`src/rtl/config_write_arbiter.sv`:
```
// Round-robin arbiter for host and patch-loader writes into the modulator's
// per-operator config memories. Writes are gated to a window after each frame start.
module config_write_arbiter #(
    parameter int NUM_VOICE_OPERATORS = 128,
    parameter int WINDOW_CYCLES       = 16
) (
    input  logic                                   i_Clock,
    input  logic                                   i_Reset_n,
    input  logic                                   i_FrameStart,
    input  logic                                   i_HostValid,
    output logic                                   o_HostReady,
    input  logic [1:0]                             i_HostSelect,
    input  logic [$clog2(NUM_VOICE_OPERATORS)-1:0] i_HostAddr,
    input  logic [15:0]                            i_HostData,
    input  logic                                   i_LoadValid,
    output logic                                   o_LoadReady,
    input  logic [1:0]                             i_LoadSelect,
    input  logic [$clog2(NUM_VOICE_OPERATORS)-1:0] i_LoadAddr,
    input  logic [15:0]                            i_LoadData,
    output logic                                   o_AlgorithmWriteEnable,
    output logic                                   o_FeedbackLevelConfigWriteEnable,
    output logic [$clog2(NUM_VOICE_OPERATORS)-1:0] o_ConfigWriteAddr,
    output logic [15:0]                            o_ConfigWriteData,
    output logic                                   o_WindowOpen,
    output logic                                   o_BadSelect
);

    localparam int ADDR_W = $clog2(NUM_VOICE_OPERATORS);
    // A one-bit counter keeps the declarations legal when gating is disabled.
    localparam int CNT_W  = (WINDOW_CYCLES > 0) ? $clog2(WINDOW_CYCLES + 1) : 1;
    localparam logic [CNT_W-1:0] WINDOW_LOAD = CNT_W'(WINDOW_CYCLES);
    localparam logic [CNT_W-1:0] CNT_ONE     = CNT_W'(1);
    localparam logic [CNT_W-1:0] CNT_ZERO    = CNT_W'(0);

    localparam logic [1:0] SEL_ALGORITHM = 2'b00;
    localparam logic [1:0] SEL_FEEDBACK  = 2'b01;

    localparam logic LAST_HOST   = 1'b0;
    localparam logic LAST_LOADER = 1'b1;

    logic [CNT_W-1:0]  window_cnt_q, window_cnt_d;
    logic              last_q, last_d;
    logic              alg_we_q, alg_we_d;
    logic              fb_we_q, fb_we_d;
    logic [ADDR_W-1:0] addr_q, addr_d;
    logic [15:0]       data_q, data_d;
    logic              bad_q, bad_d;

    logic              window_open_s;
    logic              host_grant_s;
    logic              load_grant_s;
    logic              accept_s;
    logic [1:0]        sel_s;

    // Window is open while the counter runs, or always when gating is disabled; reset forces it shut.
    assign window_open_s = i_Reset_n && ((window_cnt_q != CNT_ZERO) || (WINDOW_CYCLES == 0));

    // Grant selection: a tie goes to whichever requester did not win the last transfer.
    always_comb begin
        host_grant_s = 1'b0;
        load_grant_s = 1'b0;
        if (window_open_s) begin
            case ({i_HostValid, i_LoadValid})
                2'b10: host_grant_s = 1'b1;
                2'b01: load_grant_s = 1'b1;
                2'b11: begin
                    if (last_q == LAST_LOADER) begin
                        host_grant_s = 1'b1;
                    end else begin
                        load_grant_s = 1'b1;
                    end
                end
                default: begin
                    host_grant_s = 1'b0;
                    load_grant_s = 1'b0;
                end
            endcase
        end else begin
            host_grant_s = 1'b0;
            load_grant_s = 1'b0;
        end
    end

    assign o_HostReady = host_grant_s;
    assign o_LoadReady = load_grant_s;
    assign accept_s    = (host_grant_s && i_HostValid) || (load_grant_s && i_LoadValid);
    assign sel_s       = load_grant_s ? i_LoadSelect : i_HostSelect;

    // Window counter: frame start reloads (never adds), otherwise count down to zero.
    always_comb begin
        window_cnt_d = window_cnt_q;
        if (i_FrameStart) begin
            window_cnt_d = WINDOW_LOAD;
        end else if (window_cnt_q != CNT_ZERO) begin
            window_cnt_d = window_cnt_q - CNT_ONE;
        end else begin
            window_cnt_d = window_cnt_q;
        end
    end

    // Write-port next state: strobes pulse for one cycle, address/data hold between accepts.
    always_comb begin
        alg_we_d = 1'b0;
        fb_we_d  = 1'b0;
        addr_d   = addr_q;
        data_d   = data_q;
        bad_d    = bad_q;
        last_d   = last_q;
        if (accept_s) begin
            addr_d = load_grant_s ? i_LoadAddr : i_HostAddr;
            data_d = load_grant_s ? i_LoadData : i_HostData;
            last_d = load_grant_s ? LAST_LOADER : LAST_HOST;
            case (sel_s)
                SEL_ALGORITHM: alg_we_d = 1'b1;
                SEL_FEEDBACK:  fb_we_d  = 1'b1;
                default:       bad_d    = 1'b1;
            endcase
        end else begin
            alg_we_d = 1'b0;
            fb_we_d  = 1'b0;
        end
    end

    // State registers with synchronous active-low reset.
    always_ff @(posedge i_Clock) begin
        if (!i_Reset_n) begin
            window_cnt_q <= CNT_ZERO;
            last_q       <= LAST_LOADER;
            alg_we_q     <= 1'b0;
            fb_we_q      <= 1'b0;
            addr_q       <= '0;
            data_q       <= 16'h0000;
            bad_q        <= 1'b0;
        end else begin
            window_cnt_q <= window_cnt_d;
            last_q       <= last_d;
            alg_we_q     <= alg_we_d;
            fb_we_q      <= fb_we_d;
            addr_q       <= addr_d;
            data_q       <= data_d;
            bad_q        <= bad_d;
        end
    end

    assign o_AlgorithmWriteEnable           = alg_we_q;
    assign o_FeedbackLevelConfigWriteEnable = fb_we_q;
    assign o_ConfigWriteAddr                = addr_q;
    assign o_ConfigWriteData                = data_q;
    assign o_WindowOpen                     = window_open_s;
    assign o_BadSelect                      = bad_q;

endmodule

```
`config.mk`:
```
export PLATFORM = ihp-sg13g2
export DESIGN_NAME = config_write_arbiter
export DESIGN_NICKNAME = d
export VERILOG_FILES = /design/src/rtl/config_write_arbiter.sv
export SDC_FILE = /design/constraint.sdc
export NUM_CORES = 1
export LEC_CHECK = 0
export ABC_CLOCK_PERIOD_IN_PS = 1100
export BUFFER_PORTS_ARGS = -buffer_cell sg13g2_buf_2
export CORE_MARGIN = 18
export CORE_UTILIZATION = 30
export DETAILED_ROUTE_END_ITERATION = 10
export RECOVER_POWER = 50
export SETUP_SLACK_MARGIN = 0.1
export SLEW_MARGIN = 20
export SYNTH_ARGS = -nofsm -noshare
export SYNTH_HDL_FRONTEND = slang
export SYNTH_SLANG_ARGS = --single-unit
export TNS_END_PERCENT = 20
```
`constraint.sdc`:
```
create_clock -name i_Clock -period 1.1 [get_ports i_Clock]
set_input_delay 0.11 -clock i_Clock [delete_from_list [all_inputs] [get_ports i_Clock]]
set_output_delay 0.11 -clock i_Clock [all_outputs]
set_load 0.02 [all_outputs]
```
==> metrics.cfg, run 1 <==
[clock_network]
cts_tree = built
clock_path_buffers = 2
cts_buffers = 9
cts.sinks = 32
root_buffer = buf_4
cts_hold_buf = 0
h-tree-depth = 3
clk_latency_ns = 0.22
clk_pin_slew_worst_paths_ns = 0.04

[pwr]
pwr-share-comb_pct = 18.5
p_sw_share_pct = 20.46
vdd_drop_max_v = 0.005331
power.switching_uw = 582.6
seq_power_share_pct = 62.0
p_int_uw = 2265
pwr-share-clk_pct = 19.6
p_leak_uw = 0.4091
powerDensity_nw_per_um2 = 644.1

[synth]
synth.area.top_cells = dfrbpq_1 48%, mux2_1 13%, inv_1 8.5%
synth_area_um2 = 3282
avgSynthCellArea_um2 = 15.86
synth_warnings = 1
yosysMostFrequentCell = inv_1
synth_common_cells = 51 x inv_1, 32 x dfrbpq_1, 30 x a21oi_1, 27 x o21ai_1, 24 x mux2_1
synth_top_area_share_pct = 47.76
synthFlopType = dfrbpq_1
synth-seq-cells = 32
yosysSeqAreaShare_pct = 47.76
yosysUniqueCellTypes = 24
synth.largest_area_cell = dfrbpq_1
syn_inst = 207

[min_path]
hp-class = input pin to flip-flop

[sta]
hold_viol_final = 0
min_period_ns = 0.9644
drv_slew = 0
setup_tns_ns = 0
tightest_slew_ns = 0.1423
period_share_pct = 87.68
max_slew_margin_pct = 94.32
rsz0062_at_grt = yes
drv_fanout = 0
skew_ns = 0.002913
setup_viol = 0
fmax_ghz = 1.037

[setup_path]
crit_type = flip-flop to flip-flop
worst_setup_path_end_kind = flip-flop
cp_cell_sequence = nor3_2, a21oi_2, buf_8, buf_1, o21ai_1, a21oi_1
startpoint_type = flip-flop
slowest_delay_ns = 0.20
cp_max_fo = 8
critical_path_required_ns = 1.20
cp_slowest_cell = dfrbpq_1
cp.arrival_ns = 1.06

[finish]
nets = 398
diodes = 0
syn_to_final_growth_pct = 34.72
instances_no_fill = 341
drive_gt1_share_pct = 25.81

[global_route]
grt_pass1_wl_um = 10580
grt_max_degree = 9
grt_pass1_vias = 1681
grt_antenna_before_repair = 0
grt_overflow = 0
grt.total_usage_pct = 4.946

[placed_design]
place_inst = 327
port_buffers = 83
gp_congestion = 0.5360
hpwlAfterDp_um = 5833

[floorplanning]
start_util_pct = 30.88
taps = 0
core_um2 = 10630
ios = 84
chipWidth_um = 140.6
rows = 27
fp.dieH_um = 140.6
die_area_um2 = 19770

[routing]
route.vias.total = 1602
wl_um = 7012
dr.pass1.iters = 4
wire_per_inst_um = 20.56
wl_metal2_um = 4222
wl_metal4_um = 48
wl_metal3_um = 2740
drt_iter0_drc = 67
drtAntennaViolNets = 0
via_per_inst = 4.698
drc_errors = 0

[job]
drv_cap = 0

[status]
status = completed

[final cells by class]
cell class	count	area (um2)
sequential	32	1575
inverter	52	284.9
timing repair buffer	105	941.7
clock buffer	9	130.6
fill	681	6209
multi-input combinational	111	1257
tie	32	232.2
[flip-flops by register name, indices dropped and copies added, names as in the netlist]
name,cells
o_BadSelect,1
window_cnt_q,5
o_ConfigWriteAddr,7
last_q,1
o_AlgorithmWriteEnable,1
o_ConfigWriteData,16
o_FeedbackLevelConfigWriteEnable,1
[stage by stage]
| step | worst slack [ns] | hold WS (ns) | area [um2] | total power [uW] | utilization, % |
|---|---|---|---|---|---|
| floorplan | 0.2746 | 0.2045 | 3507 | 2118 | - |
| global placement | 0.1470 | 0.2717 | 4262 | 2307 | 40.09 |
| detailed placement | 0.1158 | 0.2763 | 4262 | 2317 | 40.09 |
| CTS | 0.1048 | 0.04974 | 4407 | 2886 | 41.46 |
| global route | 0.05688 | 0.04573 | 4422 | 2989 | 41.59 |
| finish | 0.1356 | 0.05849 | 4422 | 2848 | 41.59 |
[cells by family after synthesis]
logic type	after synthesis	synth area share [%]
buf+inv	63	14.15
compound gates	59	16.64
flops	32	47.76
simple gates	28	7.960
mux	24	13.27
other cells	1	0.2211
[cells in the final DEF, fill, tap and decap left out]
cell / count
and3_1: 1
dfrbpq_1: 28
a21oi_2: 2
buf_1: 38
dfrbpq_2: 4
o21ai_1: 27
nand2b_1: 3
buf_2: 63
nand2_2: 2
nand3_1: 2
inv_1: 51
nor2b_1: 3
nand3b_1: 1
buf_8: 4
nor3_2: 1
or3_1: 2
nor2_1: 4
nand2_1: 3
tiehi: 32
a21oi_1: 30
or4_1: 1
inv_2: 1
nor3_1: 2
buf_4: 9
nor2_2: 2
mux2_1: 24
or2_1: 1
[critical path, delay by kind of cell (launching register included)]
kind / cells / cell delay (ns)
DFF: 1 / 0.20
and+or+nand+nor: 1 / 0.14
AOI/OAI and AO/OA: 3 / 0.27
buffers and inverters: 2 / 0.23
[worst paths after layout]
check                                    start                           endpoint  slack, ns  depth (start not counted)
hold / removal                    i_FrameStart       window_cnt_q[4]$_SDFFE_PN0P_       0.06                          3
setup reg to reg  window_cnt_q[3]$_SDFFE_PP0P_  o_ConfigWriteAddr[3]$_SDFFE_PN0P_       0.14                          6
setup / recovery  window_cnt_q[3]$_SDFFE_PP0P_  o_ConfigWriteAddr[3]$_SDFFE_PN0P_       0.14                          6
hold reg to reg       o_BadSelect$_SDFFE_PN0P_           o_BadSelect$_SDFFE_PN0P_       0.28                          2
[per-layer routing]
layer / share of wire [%] / global-route usage [%]
Metal3: 39 / 7.346
Metal5: 0 / 0
Metal2: 60 / 13.16
Metal4: 0.68 / 0
[timing repair]
item / in CTS / in global routing
setup buffers: 1 / 4
pin swaps: 2 / 1
gates cloned: 0 / 0
resized for setup: 2 / 11
setup endpoints to repair: 4 / 22
[power by group through the flow]
| stage | Combinational [uW] | Sequential [uW] | Clock (uW) |
|---|---|---|---|
| 3_5_place_dp | 536 | 1780 | 0 |
| 6_report | 525 | 1770 | 557 |
| 2_1_floorplan | 285 | 1830 | 0 |
| 5_1_grt | 584 | 1770 | 631 |
| 3_3_place_gp | 528 | 1780 | 0 |
| 4_1_cts | 542 | 1770 | 578 |
Note: power is estimated with default switching activity, not from simulation.
==> inputs of run 2 (changes only) <==
--- a/config.mk
+++ b/config.mk
@@ -5,11 +5,12 @@
 export SDC_FILE = /design/constraint.sdc
 export NUM_CORES = 1
 export LEC_CHECK = 0
-export ABC_CLOCK_PERIOD_IN_PS = 1100
+export ABC_CLOCK_PERIOD_IN_PS = 950
 export BUFFER_PORTS_ARGS = -buffer_cell sg13g2_buf_2
 export CORE_MARGIN = 18
 export CORE_UTILIZATION = 30
 export DETAILED_ROUTE_END_ITERATION = 10
+export MAX_ROUTING_LAYER = Metal4
 export RECOVER_POWER = 50
 export SETUP_SLACK_MARGIN = 0.1
 export SLEW_MARGIN = 20
==> constraint.sdc (replaced) <==
create_clock -name i_Clock -period 0.95 [get_ports i_Clock]
set_input_delay 0.095 -clock i_Clock [delete_from_list [all_inputs] [get_ports i_Clock]]
set_output_delay 0.095 -clock i_Clock [all_outputs]
set_load 0.02 [all_outputs]
==> run 2 against run 1 <==
Compared with the run above: core utilization is 2.4 points higher; routed wire length is 5.3% higher; via count is 1.3% higher; sequential cell count stayed put; global-route usage is 2.3 points higher; worst setup slack worse by 0.088 ns; critical path depth is 2 lower; clock power is 19% higher.
==> metrics.cfg, run 2 (synthesis results as in run 1) <==
[status]
status = completed  ; unchanged

[setup_path]
startpoint_type = flip-flop  ; unchanged
worst_setup_path_end_kind = output pin  ; was flip-flop
crit_type = flip-flop to output pin  ; was flip-flop to flip-flop
critical_path_required_ns = 0.85  ; was 1.20 ns
cp_max_fo = 2  ; was 8
cp.arrival_ns = 0.81  ; was 1.06 ns

[finish]
nets = 408  ; was 398
final_cell_mix = 60 x buf_2, 51 x inv_1, 40 x buf_1  ; was 63 x buf_2, 51 x inv_1, 38 x buf_1
drive_gt1_share_pct = 27.64  ; was 25.81%
diodes = 0  ; unchanged
largest_register_ffs = 16  ; unchanged
syn_to_final_growth_pct = 42.62  ; was 34.72%
instances_no_fill = 351  ; was 341
final_common_cell = buf_2  ; unchanged

[sta]
fmax_ghz = 1.108
hold_viol_final = 0  ; unchanged
min_period_ns = 0.9024
tightest_slew_ns = 0.1640  ; was 0.1423 ns
drv_fanout = 0  ; unchanged
drv_slew = 0  ; unchanged
period_share_pct = 94.99
max_slew_margin_pct = 93.46  ; was 94.32%
skew_ns = 0.004615  ; was 0.002913 ns
setup_viol = 0  ; unchanged
rsz0062_at_grt = yes  ; unchanged

[floorplanning]
chipWidth_um = 140.6  ; unchanged
ios = 84  ; unchanged
start_util_pct = 30.88  ; unchanged
core_um2 = 10630  ; unchanged
fp.dieH_um = 140.6  ; unchanged
rows = 27  ; unchanged
taps = 0  ; unchanged
die_area_um2 = 19770  ; unchanged

[global_route]
grt_pass1_wl_um = 11120  ; was 10580 um
grt_pass1_vias = 1705  ; was 1681
grt_util_metal4_pct = 0  ; unchanged
metal2_usage_pct = 14.58  ; was 13.16%
grt.total_usage_pct = 7.284  ; was 4.946%
gr-usage-metal3_pct = 7.274  ; was 7.346%
grt_max_degree = 9  ; unchanged
busiest_layer = Metal2  ; unchanged
grt_antenna_before_repair = 0  ; unchanged
grt_overflow = 0  ; unchanged

[routing]
route.vias.total = 1623  ; was 1602
dr.pass1.iters = 4  ; unchanged
drtAntennaViolNets = 0  ; unchanged
drc_errors = 0  ; unchanged
wire_per_inst_um = 21.04  ; was 20.56 um
wl_um = 7386  ; was 7012 um
drt_iter0_drc = 58  ; was 67
via_per_inst = 4.624  ; was 4.698

[clock_network]
h-tree-depth = 3  ; unchanged
root_buffer = buf_4  ; unchanged
clk_latency_ns = 0.22  ; about the same
cts_tree = built  ; unchanged
clk_pin_slew_worst_paths_ns = 0.04  ; about the same
cts.sinks = 32  ; unchanged
cts_hold_buf = 0  ; unchanged
clock_path_buffers = 2  ; unchanged
cts_buffers = 9  ; unchanged

[job]
drv_cap = 0  ; unchanged

[pwr]
p_leak_uw = 0.3958  ; was 0.4091 uW
p_total_uw = 3425  ; was 2848 uW
vdd_drop_max_v = 0.005049  ; was 0.005331 V
powerDensity_nw_per_um2 = 731.8  ; was 644.1 nW/um2

[placed_design]
hpwlAfterDp_um = 6038  ; was 5833 um
port_buffers = 83  ; unchanged
gp_congestion = 0.6697  ; was 0.5360
place_inst = 332  ; was 327

[min_path]
hp-class = input pin to flip-flop  ; unchanged

run 2: changes by cell type in the layout (fill, tap and decap cells not counted):
cell     previous run  this run
buf_4               9        13
buf_1              38        40
buf_8               4         9
buf_16              0         2
buf_2              63        60
a21oi_1            30        29
a21oi_2             2         3
run 2: power by group:
part | internal (uW) | switching, uW | total [uW]
combinational | 369 | 350 | 719
clock | 346 | 318 | 664
sequential | 2000 | 46.7 | 2040
run 2: worst max-delay path, cell delays in order, from the launching register on:
cell and delay, ns:
dfrbpq_2 0.19, a21oi_2 0.10, buf_8 0.10, nor2b_1 0.09, buf_2 0.11
run 2: per-layer routing:
metal,vias to the layer above,wire length [um],share of wire (%)
Metal5,-,0,0
Metal4,0,65,0.88
Metal3,14,2761,37
Metal2,666,4558,62
Metal1,943,-,-
run 2: final timing paths:
check	from	end	slack [ns]	cells after the start
setup reg to reg	window_cnt_q[4]$_SDFFE_PN0P_	o_ConfigWriteAddr[0]$_SDFFE_PN0P_	0.06	6
hold reg to reg	o_BadSelect$_SDFFE_PN0P_	o_BadSelect$_SDFFE_PN0P_	0.28	2
setup / recovery	last_q$_SDFFE_PN1P_	o_LoadReady	0.05	4
hold / removal	i_LoadSelect[0]	o_FeedbackLevelConfigWriteEnable$_SDFF_PN0_	0.07	3
run 2: area by class of cell:
cell class              count  area, um2
repair buffers            115       1196
inverters                  52      284.9
flip-flops and latches     32       1575
fillers                   676       5949
clock buffers               9      130.6
tie cells                  32      232.2
multi-input cells         111       1263
run 2: stage by stage:
stage | util, % | setup TNS (ns) | setup slack, ns | hold slack (ns) | cell area (um2)
floorplan | - | 0 | 0.1246 | 0.1895 | 3507
global placement | 40.96 | 0 | 0.08609 | 0.2724 | 4355
detailed placement | 40.96 | 0 | 0.02883 | 0.2778 | 4355
CTS | 43.56 | 0 | 0.03351 | 0.04028 | 4630
global route | 44.03 | -0.09283 | -0.02537 | 0.05705 | 4681
finish | 44.03 | 0 | 0.04764 | 0.06519 | 4681
run 2: repair_timing:
action | in CTS | in global routing
gates resized for setup | 15 | 11
setup endpoints to repair | 24 | 30
pin swaps | 7 | 16
setup buffers | 8 | 2
==> inputs of run 3 (changes only) <==
--- a/config.mk
+++ b/config.mk
@@ -8,9 +8,11 @@
 export ABC_CLOCK_PERIOD_IN_PS = 950
 export BUFFER_PORTS_ARGS = -buffer_cell sg13g2_buf_2
 export CORE_MARGIN = 18
-export CORE_UTILIZATION = 30
+export CORE_UTILIZATION = 49
+export CTS_CLUSTER_SIZE = 5
 export DETAILED_ROUTE_END_ITERATION = 10
 export MAX_ROUTING_LAYER = Metal4
+export PLACE_DENSITY = 0.81
 export RECOVER_POWER = 50
 export SETUP_SLACK_MARGIN = 0.1
 export SLEW_MARGIN = 20
==> run 3 against run 2 <==
Compared with the run above: sequential cell count is the same; maximum frequency is 7.5% lower; register-to-register slack got worse by 0.09 ns; worst hold slack worse by 0.0081 ns; die area fell by 30%; total power about the same; largest cell class unchanged; the run now ends with negative setup slack unresolved.
==> metrics.cfg, run 3 (synthesis results as in run 1) <==
[finish]
nets = 413  ; was 408
largest_register_ffs = 16  ; unchanged
fin_util_pct = 72.35  ; was 44.03%
multi_input_area_um2 = 1288  ; was 1263 um2
final_cell_mix = 72 x buf_2, 51 x inv_1, 38 x buf_1  ; was 60 x buf_2, 51 x inv_1, 40 x buf_1
n_fill_cell = 344  ; was 676
drive_gt1_share_pct = 30.34  ; was 27.64%
register_area_um2 = 1573  ; was 1575 um2
diodes = 0  ; unchanged
final_common_cell = buf_2  ; unchanged
syn_to_final_growth_pct = 42.79  ; was 42.62%

[routing]
drtAntennaViolNets = 0  ; unchanged
via_per_inst = 4.989  ; was 4.624
dr.pass1.iters = 4  ; unchanged
route.vias.total = 1776  ; was 1623
wire_per_inst_um = 21.28  ; was 21.04 um
drc_errors = 0  ; unchanged
drt_iter0_drc = 53  ; was 58
wl_um = 7576  ; was 7386 um

[min_path]
whs_path_depth = 3  ; unchanged
whs_endpoint = window_cnt_q[4]$_SDFFE_PN0P_  ; was o_FeedbackLevelConfigWriteEnable$_SDFF_PN0_
hp-start = i_FrameStart  ; was i_LoadSelect[0]
hp-class = input pin to flip-flop  ; unchanged

[placed_design]
place_ws_ns = -0.01803  ; was 0.02883 ns
hpwlAfterDp_um = 6226  ; was 6038 um
gp_congestion = 0.6552  ; was 0.6697
port_buffers = 83  ; unchanged

[global_route]
grt_overflow = 0  ; unchanged
grt_antenna_before_repair = 0  ; unchanged
grt_pass1_vias = 1812  ; was 1705
grt_pass1_wl_um = 11690  ; was 11120 um
grt_max_degree = 9  ; unchanged
grt.total_usage_pct = 10.82  ; was 7.284%

[pwr]
vdd_drop_max_v = 0.004123  ; was 0.005049 V
p_leak_uw = 0.1380  ; was 0.3958 uW
powerDensity_nw_per_um2 = 730.7  ; was 731.8 nW/um2

[floorplanning]
ios = 84  ; unchanged
fp.dieH_um = 117.8  ; was 140.6 um
taps = 0  ; unchanged
rows = 21  ; was 27
core_um2 = 6477  ; was 10630 um2
start_util_pct = 50.67  ; was 30.88%
die_area_um2 = 13890  ; was 19770 um2
chipWidth_um = 117.8  ; was 140.6 um

[setup_path]
cp.arrival_ns = 1.07  ; was 0.81 ns
crit_type = flip-flop to flip-flop  ; was flip-flop to output pin
reg2reg_depth = 6  ; unchanged
startpoint_type = flip-flop  ; unchanged
worst_setup_path_end_kind = flip-flop  ; was output pin
cp_max_fo = 7  ; was 2
timing.rr.end = o_ConfigWriteAddr[6]$_SDFFE_PN0P_  ; was o_ConfigWriteAddr[0]$_SDFFE_PN0P_
critical_path_required_ns = 1.05  ; was 0.85 ns
rrSetupSlack_ns = -0.03  ; was 0.06 ns
critPathLaunch = window_cnt_q[3]$_SDFFE_PP0P_  ; was last_q$_SDFFE_PN1P_
r2r_start = window_cnt_q[3]$_SDFFE_PP0P_  ; was window_cnt_q[4]$_SDFFE_PN0P_

[sta]
fin_ws_ns = -0.02574  ; was 0.04764 ns
hold_viol_final = 0  ; unchanged
min_period_ns = 0.9757  ; was 0.9024 ns
period_share_pct = 102.7  ; was 94.99%
skew_ns = 0.004285  ; was 0.004615 ns
drv_fanout = 0  ; unchanged
tightest_slew_ns = 0.1507  ; was 0.1640 ns
drv_slew = 0  ; unchanged
max_slew_margin_pct = 93.99  ; was 93.46%
setup_viol = 8  ; was 0
fmax_ghz = 1.025  ; was 1.108 GHz
rsz0062_at_grt = yes  ; unchanged

[clock_network]
root_buffer = buf_4  ; unchanged
clock_path_buffers = 2  ; unchanged
cts_tree = built  ; unchanged
clk_pin_slew_worst_paths_ns = 0.04  ; about the same
cts.sinks = 32  ; unchanged
cts_buffers = 9  ; unchanged
clk_latency_ns = 0.22  ; about the same
h-tree-depth = 3  ; unchanged

[status]
status = finished with violations  ; was completed
violations = negative setup slack

[job]
drv_cap = 0  ; unchanged

run 3: metrics by stage:
stage	setup TNS (ns)	std cells	cell area, um2	hold slack, ns	total power [uW]
after floorplan	0	238	3507	0.1895	2452
after detailed placement	-0.01803	335	4384	0.2860	2729
final	-0.08653	356	4687	0.05712	3425
after CTS	0	353	4638	0.06417	3413
after global routing	-1.348	356	4687	0.05355	3566
after global placement	0	335	4384	0.2731	2701
run 3: power by group:
part           internal, uW  switching (uW)
Clock                   345             298
Combinational           364             375
Sequential             1990            47.5
run 3: final cells by class:
type	count	share of cell area (%)
Tie cell	32	4.955
Inverter	52	6.078
Multi-Input combinational cell	111	27.49
Timing Repair Buffer	120	25.13
Sequential cell	32	33.57
Clock buffer	9	2.787
run 3: worst max path at each step:
| stage | endpoint | depth (start not counted) |
|---|---|---|
| after floorplan | o_ConfigWriteAddr[5]$_SDFFE_PN0P_ | 6 |
| final | o_ConfigWriteAddr[6]$_SDFFE_PN0P_ | 6 |
| after global routing | o_ConfigWriteData[8]$_SDFFE_PN0P_ | 6 |
| after global placement | o_ConfigWriteAddr[2]$_SDFFE_PN0P_ | 6 |
| after detailed placement | o_ConfigWriteData[0]$_SDFFE_PN0P_ | 6 |
| after CTS | o_HostReady | 5 |
run 3: repair_timing:
item / in CTS / in global routing
hold buffers: 0 / 0
hold endpoints to repair: 0 / 0
resized for setup: 8 / 16
gates cloned: 0 / 0
pin swaps: 6 / 9
setup buffers: 9 / 3
endpoints found under the setup margin: 26 / 32
run 3: critical path, stage by stage, from the launching register on:
cell	delay (ns)
dfrbpq_2	0.19
nor3_2	0.15
a21oi_2	0.14
buf_8	0.11
buf_2	0.08
o21ai_1	0.12
a21oi_2	0.05
run 3: per-layer routing:
metal   global-route usage (%)  wire, um
Metal5                       -         0
Metal4                  0.3087       260
Metal3                   9.974      2580
Metal2                   22.47      4735
